===== config.mk =====
export PLATFORM = asap7
export DESIGN_NAME = pyramid_jump_engine
export DESIGN_NICKNAME = d
export VERILOG_FILES = /design/src/rtl/pyramid_jump_engine.sv
export SDC_FILE = /design/constraint.sdc
export NUM_CORES = 1
export LEC_CHECK = 0
export ABC_AREA = 1
export BUFFER_PORTS_ARGS = -buffer_cell BUFx2_ASAP7_75t_R
export CAP_MARGIN = 10
export CORE_ASPECT_RATIO = 1.5
export CORE_MARGIN = 1.2
export CORE_UTILIZATION = 56
export CORNER = TC
export DETAILED_ROUTE_END_ITERATION = 6
export PLACE_DENSITY = 0.84
export SLEW_MARGIN = 10
export SYNTH_ARGS = -nofsm -noshare
export SYNTH_HDL_FRONTEND = slang
export SYNTH_SLANG_ARGS = --single-unit

===== constraint.sdc =====
# times in ps, capacitances in fF
create_clock -name clk -period 1150 [get_ports clk]
set_clock_uncertainty 10 [all_clocks]
set_input_delay 0 -clock clk [delete_from_list [all_inputs] [get_ports clk]]
set_output_delay 0 -clock clk [all_outputs]
set_load 1 [all_outputs]

===== src/rtl/pyramid_jump_engine.sv =====
// pyramid_jump_engine: moves one jumping character between cube centres on a
// pyramid of N_ROWS rows. It tracks a (row, col) cube position, walks the
// sprite one pixel per tick (y leg first, then x leg), detects jumps that
// leave the pyramid and runs the fall / KO / respawn sequence with a lives
// counter.
module pyramid_jump_engine #(
  parameter int N_ROWS    = 7,
  parameter int N_LIVES   = 3,
  parameter int IDXW      = 5,
  parameter int DEF_SPEED = 100000,
  parameter int FALL_PX   = 64,
  parameter int KO_CYCLES = 131072
) (
  input  logic            clk,
  input  logic            reset,
  input  logic            restart,
  input  logic            pause,
  input  logic [31:0]     speed_in,
  input  logic [10:0]     x_top,
  input  logic [9:0]      y_top,
  input  logic [10:0]     dx,
  input  logic [9:0]      dy,
  input  logic            jump_req,
  input  logic [1:0]      jump_dir,
  output logic            jump_ack,
  output logic [20:0]     sprite_xy,
  output logic [3:0]      row,
  output logic [3:0]      col,
  output logic [2:0]      state,
  output logic [2:0]      lives,
  output logic            done_move,
  output logic            land_valid,
  output logic [IDXW-1:0] land_idx,
  output logic            fell,
  output logic            game_over
);

  typedef enum logic [2:0] {
    ST_SPAWN = 3'd0,
    ST_IDLE  = 3'd1,
    ST_LEG_Y = 3'd2,
    ST_LEG_X = 3'd3,
    ST_FALL  = 3'd4,
    ST_KO    = 3'd5,
    ST_OVER  = 3'd6
  } state_t;

  state_t             state_q, state_d;
  logic [3:0]         row_q, row_d, col_q, col_d;
  logic signed [5:0]  tr_q, tr_d, tc_q, tc_d;
  logic               off_q, off_d;
  logic [10:0]        x_q, x_d;
  logic [9:0]         y_q, y_d;
  logic [2:0]         lives_q, lives_d;
  logic [31:0]        cnt_q, cnt_d;   // tick prescaler
  logic [31:0]        aux_q, aux_d;   // fall steps in FALL, clocks in KO
  logic               ack_q, ack_d, done_q, done_d, landv_q, landv_d, fell_q, fell_d;
  logic [IDXW-1:0]    idx_q, idx_d;

  logic [31:0]        spd;
  logic               tick;
  logic signed [11:0] tr12, tc12, tx12, ty12;
  logic [10:0]        tx;
  logic [9:0]         ty;
  logic signed [5:0]  tr_n, tc_n;
  logic               off_n;
  int                 idx_i;

  // Tick generation: one-cycle strobe every spd unpaused clocks.
  always_comb begin
    spd  = (speed_in == 32'd0) ? 32'(DEF_SPEED) : speed_in;
    tick = (cnt_q == spd - 32'd1);
  end

  // Pixel centre of the latched target cube, signed 12-bit then truncated.
  always_comb begin
    tr12 = {{6{tr_q[5]}}, tr_q};
    tc12 = {{6{tc_q[5]}}, tc_q};
    tx12 = $signed({1'b0, x_top}) + tr12 * $signed({1'b0, dx});
    ty12 = $signed({2'b00, y_top}) + ((tc12 <<< 1) - tr12) * $signed({2'b00, dy});
    tx   = tx12[10:0];
    ty   = ty12[9:0];
    idx_i = (int'(tr_q) * (int'(tr_q) + 1)) / 2 + int'(tc_q);
  end

  // Candidate target cube for the requested direction and its legality.
  always_comb begin
    tr_n = $signed({2'b00, row_q}) + (jump_dir[1] ? -6'sd1 : 6'sd1);
    case (jump_dir)
      2'b00:   tc_n = $signed({2'b00, col_q}) + 6'sd1;
      2'b11:   tc_n = $signed({2'b00, col_q}) - 6'sd1;
      default: tc_n = $signed({2'b00, col_q});
    endcase
    off_n = (tr_n < 6'sd0) || (tr_n >= $signed(6'(N_ROWS))) ||
            (tc_n < 6'sd0) || (tc_n > tr_n);
  end

  // Next-state, datapath and pulse logic; restart beats pause beats the rest.
  always_comb begin
    state_d = state_q;
    row_d   = row_q;
    col_d   = col_q;
    tr_d    = tr_q;
    tc_d    = tc_q;
    off_d   = off_q;
    x_d     = x_q;
    y_d     = y_q;
    lives_d = lives_q;
    cnt_d   = cnt_q;
    aux_d   = aux_q;
    idx_d   = idx_q;
    ack_d   = 1'b0;
    done_d  = 1'b0;
    landv_d = 1'b0;
    fell_d  = 1'b0;
    if (restart) begin
      state_d = ST_SPAWN;
      lives_d = 3'(N_LIVES);
      cnt_d   = 32'd0;
      aux_d   = 32'd0;
    end else if (!pause) begin
      case (state_q)
        ST_SPAWN: begin
          x_d     = x_top;
          y_d     = y_top;
          row_d   = 4'd0;
          col_d   = 4'd0;
          state_d = ST_IDLE;
        end
        ST_IDLE: begin
          if (jump_req) begin
            tr_d    = tr_n;
            tc_d    = tc_n;
            off_d   = off_n;
            ack_d   = 1'b1;
            state_d = ST_LEG_Y;
          end
        end
        ST_LEG_Y: begin
          if (y_q == ty)
            state_d = ST_LEG_X;
          else if (tick)
            y_d = (y_q < ty) ? y_q + 10'd1 : y_q - 10'd1;
        end
        ST_LEG_X: begin
          if (x_q == tx) begin
            done_d = 1'b1;
            aux_d  = 32'd0;
            if (!off_q) begin
              row_d   = tr_q[3:0];
              col_d   = tc_q[3:0];
              landv_d = 1'b1;
              idx_d   = idx_i[IDXW-1:0];
              state_d = ST_IDLE;
            end else begin
              state_d = ST_FALL;
            end
          end else if (tick) begin
            x_d = (x_q < tx) ? x_q + 11'd1 : x_q - 11'd1;
          end
        end
        ST_FALL: begin
          if (aux_q == 32'(FALL_PX)) begin
            fell_d  = 1'b1;
            aux_d   = 32'd0;
            state_d = ST_KO;
          end else if (tick) begin
            x_d   = x_q + 11'd1;
            aux_d = aux_q + 32'd1;
          end
        end
        ST_KO: begin
          if (aux_q == 32'(KO_CYCLES - 1)) begin
            aux_d   = 32'd0;
            lives_d = lives_q - 3'd1;
            state_d = (lives_q == 3'd1) ? ST_OVER : ST_SPAWN;
          end else begin
            aux_d = aux_q + 32'd1;
          end
        end
        default: ;  // ST_OVER: only restart leaves
      endcase
      cnt_d = (state_d != state_q || tick) ? 32'd0 : cnt_q + 32'd1;
    end
  end

  // State and datapath registers.
  always_ff @(posedge clk or posedge reset) begin
    if (reset) begin
      state_q <= ST_SPAWN;
      row_q   <= 4'd0;
      col_q   <= 4'd0;
      tr_q    <= 6'sd0;
      tc_q    <= 6'sd0;
      off_q   <= 1'b0;
      x_q     <= 11'd0;
      y_q     <= 10'd0;
      lives_q <= 3'(N_LIVES);
      cnt_q   <= 32'd0;
      aux_q   <= 32'd0;
      idx_q   <= '0;
      ack_q   <= 1'b0;
      done_q  <= 1'b0;
      landv_q <= 1'b0;
      fell_q  <= 1'b0;
    end else begin
      state_q <= state_d;
      row_q   <= row_d;
      col_q   <= col_d;
      tr_q    <= tr_d;
      tc_q    <= tc_d;
      off_q   <= off_d;
      x_q     <= x_d;
      y_q     <= y_d;
      lives_q <= lives_d;
      cnt_q   <= cnt_d;
      aux_q   <= aux_d;
      idx_q   <= idx_d;
      ack_q   <= ack_d;
      done_q  <= done_d;
      landv_q <= landv_d;
      fell_q  <= fell_d;
    end
  end

  // Output mapping.
  always_comb begin
    jump_ack   = ack_q;
    sprite_xy  = {x_q, y_q};
    row        = row_q;
    col        = col_q;
    state      = state_q;
    lives      = lives_q;
    done_move  = done_q;
    land_valid = landv_q;
    land_idx   = idx_q;
    fell       = fell_q;
    game_over  = (state_q == ST_OVER);
  end

endmodule

### Yosys cells after proc, flatten, opt, wreduce, memory -nomap -nowiden

Index checks and enable logic that the tools add are counted.

| storage, ports and cells | value |
|---|---|
| output and inout bits | 45 |
| bits in registers | 121 |

| cells by class | value |
|---|---|
| add/subtract/negate cells | 17 |
| reductions and logical operators | 20 |
| equal/unequal tests | 25 |
| order comparisons | 6 |
| multiply operators | 3 |
| muxes and demuxes | 62 |
| bitwise gates (word level) | 4 |

Operators with widths:

| operator | count |
|---|---|
| 2-to-1 mux 32 bit | 10 |
| one-hot mux 32 bit (3 select lines) | 1 |
| adder 32 x 1 -> 32 bit (second input constant) | 2 |
| 2-to-1 mux 11 bit | 5 |
| 2-to-1 mux 3 bit | 15 |
| one-hot mux 11 bit (3 select lines) | 1 |
| == test 32 x 17 -> 1 bit (second input constant) | 1 |
| == test 32 bit | 1 |
| == test 32 x 7 -> 1 bit (second input constant) | 1 |
| logical NOT 32 bit | 1 |
| subtractor 32 x 1 -> 32 bit (second input constant) | 1 |
| 2-to-1 mux 10 bit | 3 |
| one-hot mux 10 bit (2 select lines) | 1 |
| inequality test 2 bit (second input constant) | 9 |
| one-hot mux 3 bit (6 select lines) | 1 |
| 2-to-1 mux 1 bit | 17 |
| 2-to-1 mux 4 bit | 4 |
| one-hot mux 4 bit (2 select lines) | 2 |
| AND reduction 5 bit | 3 |
| multiplier 6 x 7 -> 13 bit | 1 |
| < comparator 6 x 1 -> 1 bit (second input constant) | 2 |
| multiplier 6 x 12 -> 11 bit | 1 |
| one-hot mux 6 bit (2 select lines) | 1 |
| adder 11 x 1 -> 11 bit (second input constant) | 1 |
| other kinds (39) | 52 |

### Logic depth before layout (Yosys ltp)

Gate-level depths: netlist of run 1.

| depth | value |
|---|---|
| word-level depth | 13 |
| mapped depth | 45 |

### Least setup slack after synthesis of run 1

Ideal clock, no wire load.

| timing path | value |
|---|---|
| kind | reg2reg |
| start | reg tc_q[0] |
| end | reg y_q[8] |
| data required time | 1116.6 ps |
| clock period less this slack | 1291.9 ps |
| path buffers | 2 |
| stages on the path, launching flop included | 45 |
| arrival | 1258.5 ps |
| slack | -141.9 ps |
| cell sequence | DFFASRHQNx1 INVx1 FAx1 BUFx2 INVx1 NAND2x1 AOI21x1 AO221x1 OA21x2 FAx1 NOR2x1 FAx1 FAx1 INVx1 FAx1 INVx1 FAx1 INVx1 [9 not listed] OAI21x1 AOI21x1 NAND2x2 NOR2x2 INVx2 NOR2x1 AOI21x1 NAND2x2 BUFx6f INVx1 FAx1 INVx1 AOI21x1 AOI21x1 NOR2x1 OAI21x1 AOI21x1 OAI21x1 |

| between the ends | value |
|---|---|
| longest elaborated chain between the ends | 8 |
| elaborated cells between the ends (all ways) | 11 |

RTL lines:

| item | RTL line | source |
|---|---|---|
| start: declaration | 50 | `logic signed [5:0] tr_q, tr_d, tc_q, tc_d;` |
| start signal: assignment | 211 | `tc_q <= tc_d;` |
| subtractor 7 x 6 -> 8 bit (*) | 80 | `ty12 = $signed({2'b00, y_top}) + ((tc12 <<< 1) - tr12) * $signed({2'b00, dy});` |
| multiplier 8 x 11 -> 10 bit (*) | 80 |  |
| adder 10 bit (*) | 80 |  |
| < comparator 10 bit | 143 | `y_d = (y_q < ty) ? y_q + 10'd1 : y_q - 10'd1;` |
| 2-to-1 mux 10 bit | 143 |  |
| 2-to-1 mux 10 bit | 142 | `else if (tick)` |
| 2-to-1 mux 10 bit | 140 | `if (y_q == ty)` |
| one-hot mux 10 bit (2 select lines) | 122 | `case (state_q)` |
| end signal: assignment | 214 | `y_q <= y_d;` |
| end: declaration | 53 | `logic [9:0] y_q, y_d;` |

Mark *: on every way between the ends. The rest lies on a longest branch, timed or not. The select of a mux whose other input is x is not followed.
A chain may end at the register's enable or synchronous reset.

### Final worst setup path of run 1

| timing path | value |
|---|---|
| start | reg tc_q[0] |
| end | reg y_q[9] |

Same word-level chain as after synthesis.

==> reports/metrics.csv, run 1 <==
metric,value,unit
cts_tree,built,
tightestPinTransition,273,ps
final_layout_size_suffix_gt1_share,31.4,%
clock-sinks,121,
yosysUniqueCellTypes,50,
nets,2401,
r2r_setup_slack,-26,ps
avgSynthCellArea,0.120,µm²
rsz0062_at_grt,true,
crit_start,tc_q[0],
finalMaxSlewViolations,0,
grt_overflow,0,
dpl-instance-area,244,µm²
core_area,396,µm²
grtUsageTotal,11.9,%
grt_pass1_wl,7880,µm
postSynth.asyncResetShare,100,%
port_buffers,125,
post_drt_wl_per_cell,2.06,µm
start_util,57.0,%
r2r-end,y_q[9],
dp_hpwl,3970,µm
hold_path_class,in2async,
r2r-start,tc_q[0],
ys_ff_latch,121,
rr_worst_depth,43,
relSlewSlack,14.7,%
crit_slowest_cell,FAx1,
arrival,1224,ps
layout_commonest_cell,INVx1,
min_period_over_period,102,%
final_hold_viol_count,0,
io_pins,126,
timing.fmax,0.850,GHz
first_pass_iters,4,
clk_pin_slew_worst_paths,13,ps
ctsHtreeMaxLevel,4,
finalWirelength,5020,µm
worst_slack,-26.5,ps
clock_latency,80,ps
cp.required,1197,ps
cts_made_buffers,17,
cts-root-buf,BUFx8,
synth_cells,1879,
routabilityCongestion,0.592,
final_cell_area,262,µm²
dieArea,508,µm²
grt_pass1_vias,16200,
n_antenna_cell,0,
drt-vias-per-instance,6.97,
ys_seq_area_share,20.3,%
cp-start-kind,register,
critPathMaxStageDelay,72,ps
grt_max_degree,81,
violations,negative setup slack,
final_antenna_net_count,0,
end_kind,register,
final_cell_mix,"INVx1 (294), NOR2x1 (211), BUFx2 (204)",
initialDrtViolationCount,288,
dieWidth,18.8,µm
via_count,17000,
fin_crit,1176,ps
worst-setup-path-type,reg2reg,
cts.path.max_buffers,2,
critPathMaxFanout,5,
row_count,90,
max_cap_violations,0,
area_growth,15.9,%
synth_area,226,µm²
ys.flop_type,DFFASRHQNx1,
setup_viol,40,
drc_errors,0,
fp.dieH,27,µm
synth_warnings,1,
outcome,"finished, violations left",
cp_common_cell,FAx1,
==> layout make-up <==
type                       instances  area (µm²)
clock buffer                      17        5.31
clock inverter                    15        1.88
fill                            1868         134
inverter                         322        14.8
multi-input combinational       1373         160
sequential                       121        45.9
tap                              180        5.25
tie                              121        5.29
timing repair buffer             291        23.4
==> per-stage QoR <==
| step | hold WS (ps) | setup TNS [ps] | std cells | utilization [%] | setup slack (ps) |
|---|---|---|---|---|---|
| floorplan | -2.22 | -544 | 1999 | - | -94.7 |
| global placement | 22.7 | -733 | 2289 | 61.6 | -23.6 |
| detailed placement | 22.3 | -1276 | 2289 | 61.6 | -53.0 |
| CTS | 1.57 | -527 | 2419 | 65.4 | -18.2 |
| global route | 2.21 | -1706 | 2440 | 66.1 | -59.9 |
| finish | 2.15 | -272 | 2440 | 66.1 | -26.5 |
==> flip-flops by register name (all words and copies together) (netlist names), 5 cells and up <==
| register | flops |
|---|---|
| x_q | 11 |
| tc_q | 6 |
| tr_q | 6 |
| aux_q | 32 |
| y_q | 10 |
| cnt_q | 32 |
| land_idx | 5 |
==> how the worst max path moves through the flow <==
stage,to,slack [ps]
after global placement,cnt_q[9],-24
after global routing,y_q[6],-60
after floorplan,y_q[6],-95
after detailed placement,y_q[9],-53
final,y_q[9],-26
after CTS,cnt_q[16],-18
==> routing by layer <==
layer | up-vias | wire length (µm) | GRT usage, %
M7 | - | 0 | 0
M6 | 0 | 3 | 0
M5 | 2 | 142 | 3.04
M4 | 110 | 552 | 2.64
M3 | 1030 | 2890 | 27.9
M2 | 9450 | 1440 | 23.5
M1 | 6425 | - | -
==> critical path, delay by kind of cell (launching register included) <==
family / cells / cell delay (ps)
fa+ha+maj: 6 / 334
compound gates: 11 / 215
buf+inv: 11 / 209
simple gates: 11 / 182
xor+xnor: 4 / 132
flops: 1 / 64
==> cell families after synthesis <==
| logic type | Yosys count | synth area share, % |
|---|---|---|
| other cells | 1 | 0.0194 |
| xor+xnor | 204 | 14.5 |
| buf+inv | 384 | 9.02 |
| flops | 121 | 20.3 |
| simple gates | 737 | 31.6 |
| compound gates | 354 | 17.7 |
| fa+ha+maj | 78 | 6.89 |
==> Yosys cell counts (11+ instances only) <==
library cell / n / area (µm²)
OR3x1: 35 / 3.06
FAx1: 73 / 14.9
XNOR2x2: 22 / 3.53
AOI21x1: 92 / 10.7
OA211x2: 12 / 1.40
AND4x1: 20 / 2.04
BUFx2: 36 / 2.62
AO21x1: 61 / 5.34
INVx1: 302 / 13.2
NOR3x1: 23 / 3.69
AND3x1: 84 / 7.35
OAI21x1: 120 / 14.0
DFFASRHQNx1: 121 / 45.9
NAND2x1: 202 / 17.7
AND5x1: 12 / 1.40
INVx2: 13 / 0.758
AND2x2: 66 / 5.77
OA21x2: 32 / 3.27
NOR2x1: 214 / 18.7
OAI22x1: 11 / 1.60
NAND3x1: 37 / 5.93
XOR2x2: 179 / 28.7
BUFx6f: 12 / 1.75
OR2x2: 12 / 1.05
==> repair_timing <==
item                                    CTS  global route
setup buffers                            19            17
hold buffers                             79             0
endpoints found under the hold margin   105             0
endpoints found under the setup margin   87            95
resized for setup                        12            26
pin swaps                                29            19
cloned                                    0             4
Power of run 1 is not shown: default switching activity piles up to over one toggle a cycle in this logic, so the estimate is an artifact.
==> inputs of run 2 (changes only) <==
TNS_END_PERCENT = 50   (was not set)
clock period = 1060 ps   (was 1150 ps; I/O delays follow)
==> run 2 against run 1 <==
The flow still finishes with violations (negative setup slack). Highest routed layer is now M5. Final cell count grew 4.4%. Die area is the same. Global-route usage grew 0.83 points.
==> reports/metrics.csv, run 2 (synthesized netlist as in run 1, its figures left out) <==
metric,value,unit,change
drt-vias-per-instance,6.91,,-0.91%
violations,negative setup slack,,
end_kind,register,,
finalWirelength,5290,µm,+5.3%
final_antenna_net_count,0,,unchanged
final_cell_mix,"INVx1 (292), NOR2x1 (208), BUFx2 (204)",,
dieArea,508,µm²,unchanged
grt_max_degree,122,,+51%
setup_viol,92,,+130%
wl_m2,1410,µm,-2.2%
area_growth,21.5,%,
cts-root-buf,BUFx8,,
rsz0062_at_grt,true,,
cts.path.max_buffers,2,,unchanged
critPathMaxFanout,5,,unchanged
routabilityCongestion,0.584,,-1.5%
final_hold_viol_count,0,,unchanged
via_count,17600,,+3.4%
hold_path.startpoint,jump_dir[1],,
worst-setup-path-type,reg2reg,,
fin_crit,1169,ps,-7.75 ps
wl_m3,3120,µm,+8.2%
clock-sinks,121,,unchanged
timing.fmax,0.856,GHz,+0.66%
final_layout_size_suffix_gt1_share,35.4,%,+4.0 points
cp-start-kind,register,,
hold_path_class,in2reg,,
hold_depth,5,,
dp_hpwl,4100,µm,+3.5%
row_count,90,,unchanged
clock_latency,82,ps,about the same
min_period_over_period,110,%,+8.0 points
io_pins,126,,unchanged
start_util,57.0,%,unchanged
core_area,396,µm²,unchanged
cts_made_buffers,17,,unchanged
post_drt_wl_per_cell,2.08,µm,+0.87%
min_to,tr_q[4],,
cp_common_cell,FAx1,,
crit_slowest_cell,DFFASRHQNx1,,
r2r-end,y_q[9],,
grt_overflow,0,,unchanged
nets,2508,,+4.5%
top_regs,"aux_q: 32 flops, cnt_q: 32 flops, x_q: 11 flops",,
grt_pass1_wl,8370,µm,+6.2%
relSlewSlack,20.6,%,+6.0 points
grtUsageTotal,12.7,%,+0.83 points
rr_worst_depth,41,,-4.7%
port_buffers,125,,unchanged
drc_errors,0,,unchanged
cts_tree,built,,
critPathMaxStageDelay,69,ps,-3 ps
arrival,1216,ps,-8 ps
grt_pass1_vias,17400,,+7.3%
worst_slack,-109,ps,-82.2 ps
r2r-start,tr_q[1],,
max_cap_violations,0,,unchanged
cp.required,1107,ps,-90 ps
first_pass_iters,4,,unchanged
outcome,"finished, violations left",,
fp.dieH,27,µm,unchanged
tightestPinTransition,254,ps,-19.1 ps
dr_wl_m4,567,µm,+2.7%
layout_commonest_cell,INVx1,,
n_antenna_cell,0,,unchanged
ctsHtreeMaxLevel,4,,unchanged
finalMaxSlewViolations,0,,unchanged
dieWidth,18.8,µm,unchanged
clk_pin_slew_worst_paths,12,ps,about the same
finalNonFillerCells,2547,,+4.4%
r2r_setup_slack,-109,ps,-82 ps
initialDrtViolationCount,297,,+3.1%
placed_cells,2382,,+4.1%
run 2: cell types whose count changed in the layout (fill, tap and decap cells not counted), sizes merged:
cell     before  now
BUF         308  419
INV         335  332
CKINVDC       2    1
run 2: stage by stage:
stage                     TNS (ps)  hold slack, ps  util [%]  worst slack, ps  cell area, µm²
final                        -5607            4.63      69.3             -109             275
after global routing         -9487            3.88      69.3             -156             275
after CTS                    -4393           0.199      68.8            -86.8             273
after detailed placement     -6308            26.0      63.8             -103             253
after global placement       -4067            25.4      63.8            -71.8             253
after floorplan              -4101           -2.23         -             -185             232
run 2: worst max-delay path: cells and delay by family (launching register included):
kind / cells / cell delay [ps]
adder cells (fa/ha/maj): 8 / 393
buffers and inverters: 9 / 174
flip-flops: 1 / 69
XOR/XNOR: 2 / 71
AND/OR/NAND/NOR: 10 / 187
AO/OA/AOI/OAI: 12 / 236
run 2: final cells by class:
cell class | instances | area, µm²
Clock buffer | 21 | 6.12
Clock inverter | 11 | 1.21
Timing Repair Buffer | 398 | 34.5
Sequential cell | 121 | 45.9
Tap cell | 180 | 5.25
Multi-Input combinational cell | 1373 | 161
Tie cell | 121 | 5.29
Inverter | 322 | 14.8
Fill cell | 1702 | 122
run 2: how the worst max path moves through the flow:
stage,from,to,cells past startpoint
after global routing,tr_q[1],y_q[8],42
after CTS,tr_q[1],y_q[9],41
after floorplan,tc_q[0],y_q[6],43
final,tr_q[1],y_q[9],41
after detailed placement,tc_q[0],y_q[9],42
after global placement,tr_q[1],y_q[9],41
run 2: per-layer routing:
| metal | track usage, % | up-vias | share of wire (%) |
|---|---|---|---|
| M7 | 0 | - | 0 |
| M5 | 3.61 | 0 | 3.6 |
| M6 | 0 | 0 | 0 |
| M1 | - | 6640 | - |
| M2 | 23.4 | 9738 | 27 |
| M3 | 30.8 | 1085 | 59 |
| M4 | 2.99 | 138 | 11 |
run 2: timing repair:
| item | in CTS | in global routing |
|---|---|---|
| hold buffers | 79 | 0 |
| endpoints found under the setup margin | 101 | 101 |
| pin swaps | 26 | 27 |
| endpoints found under the hold margin | 162 | 0 |
| gates cloned | 8 | 2 |
| setup buffers | 36 | 12 |
| gates resized for setup | 70 | 24 |
Power of run 2 is left out for the same reason.
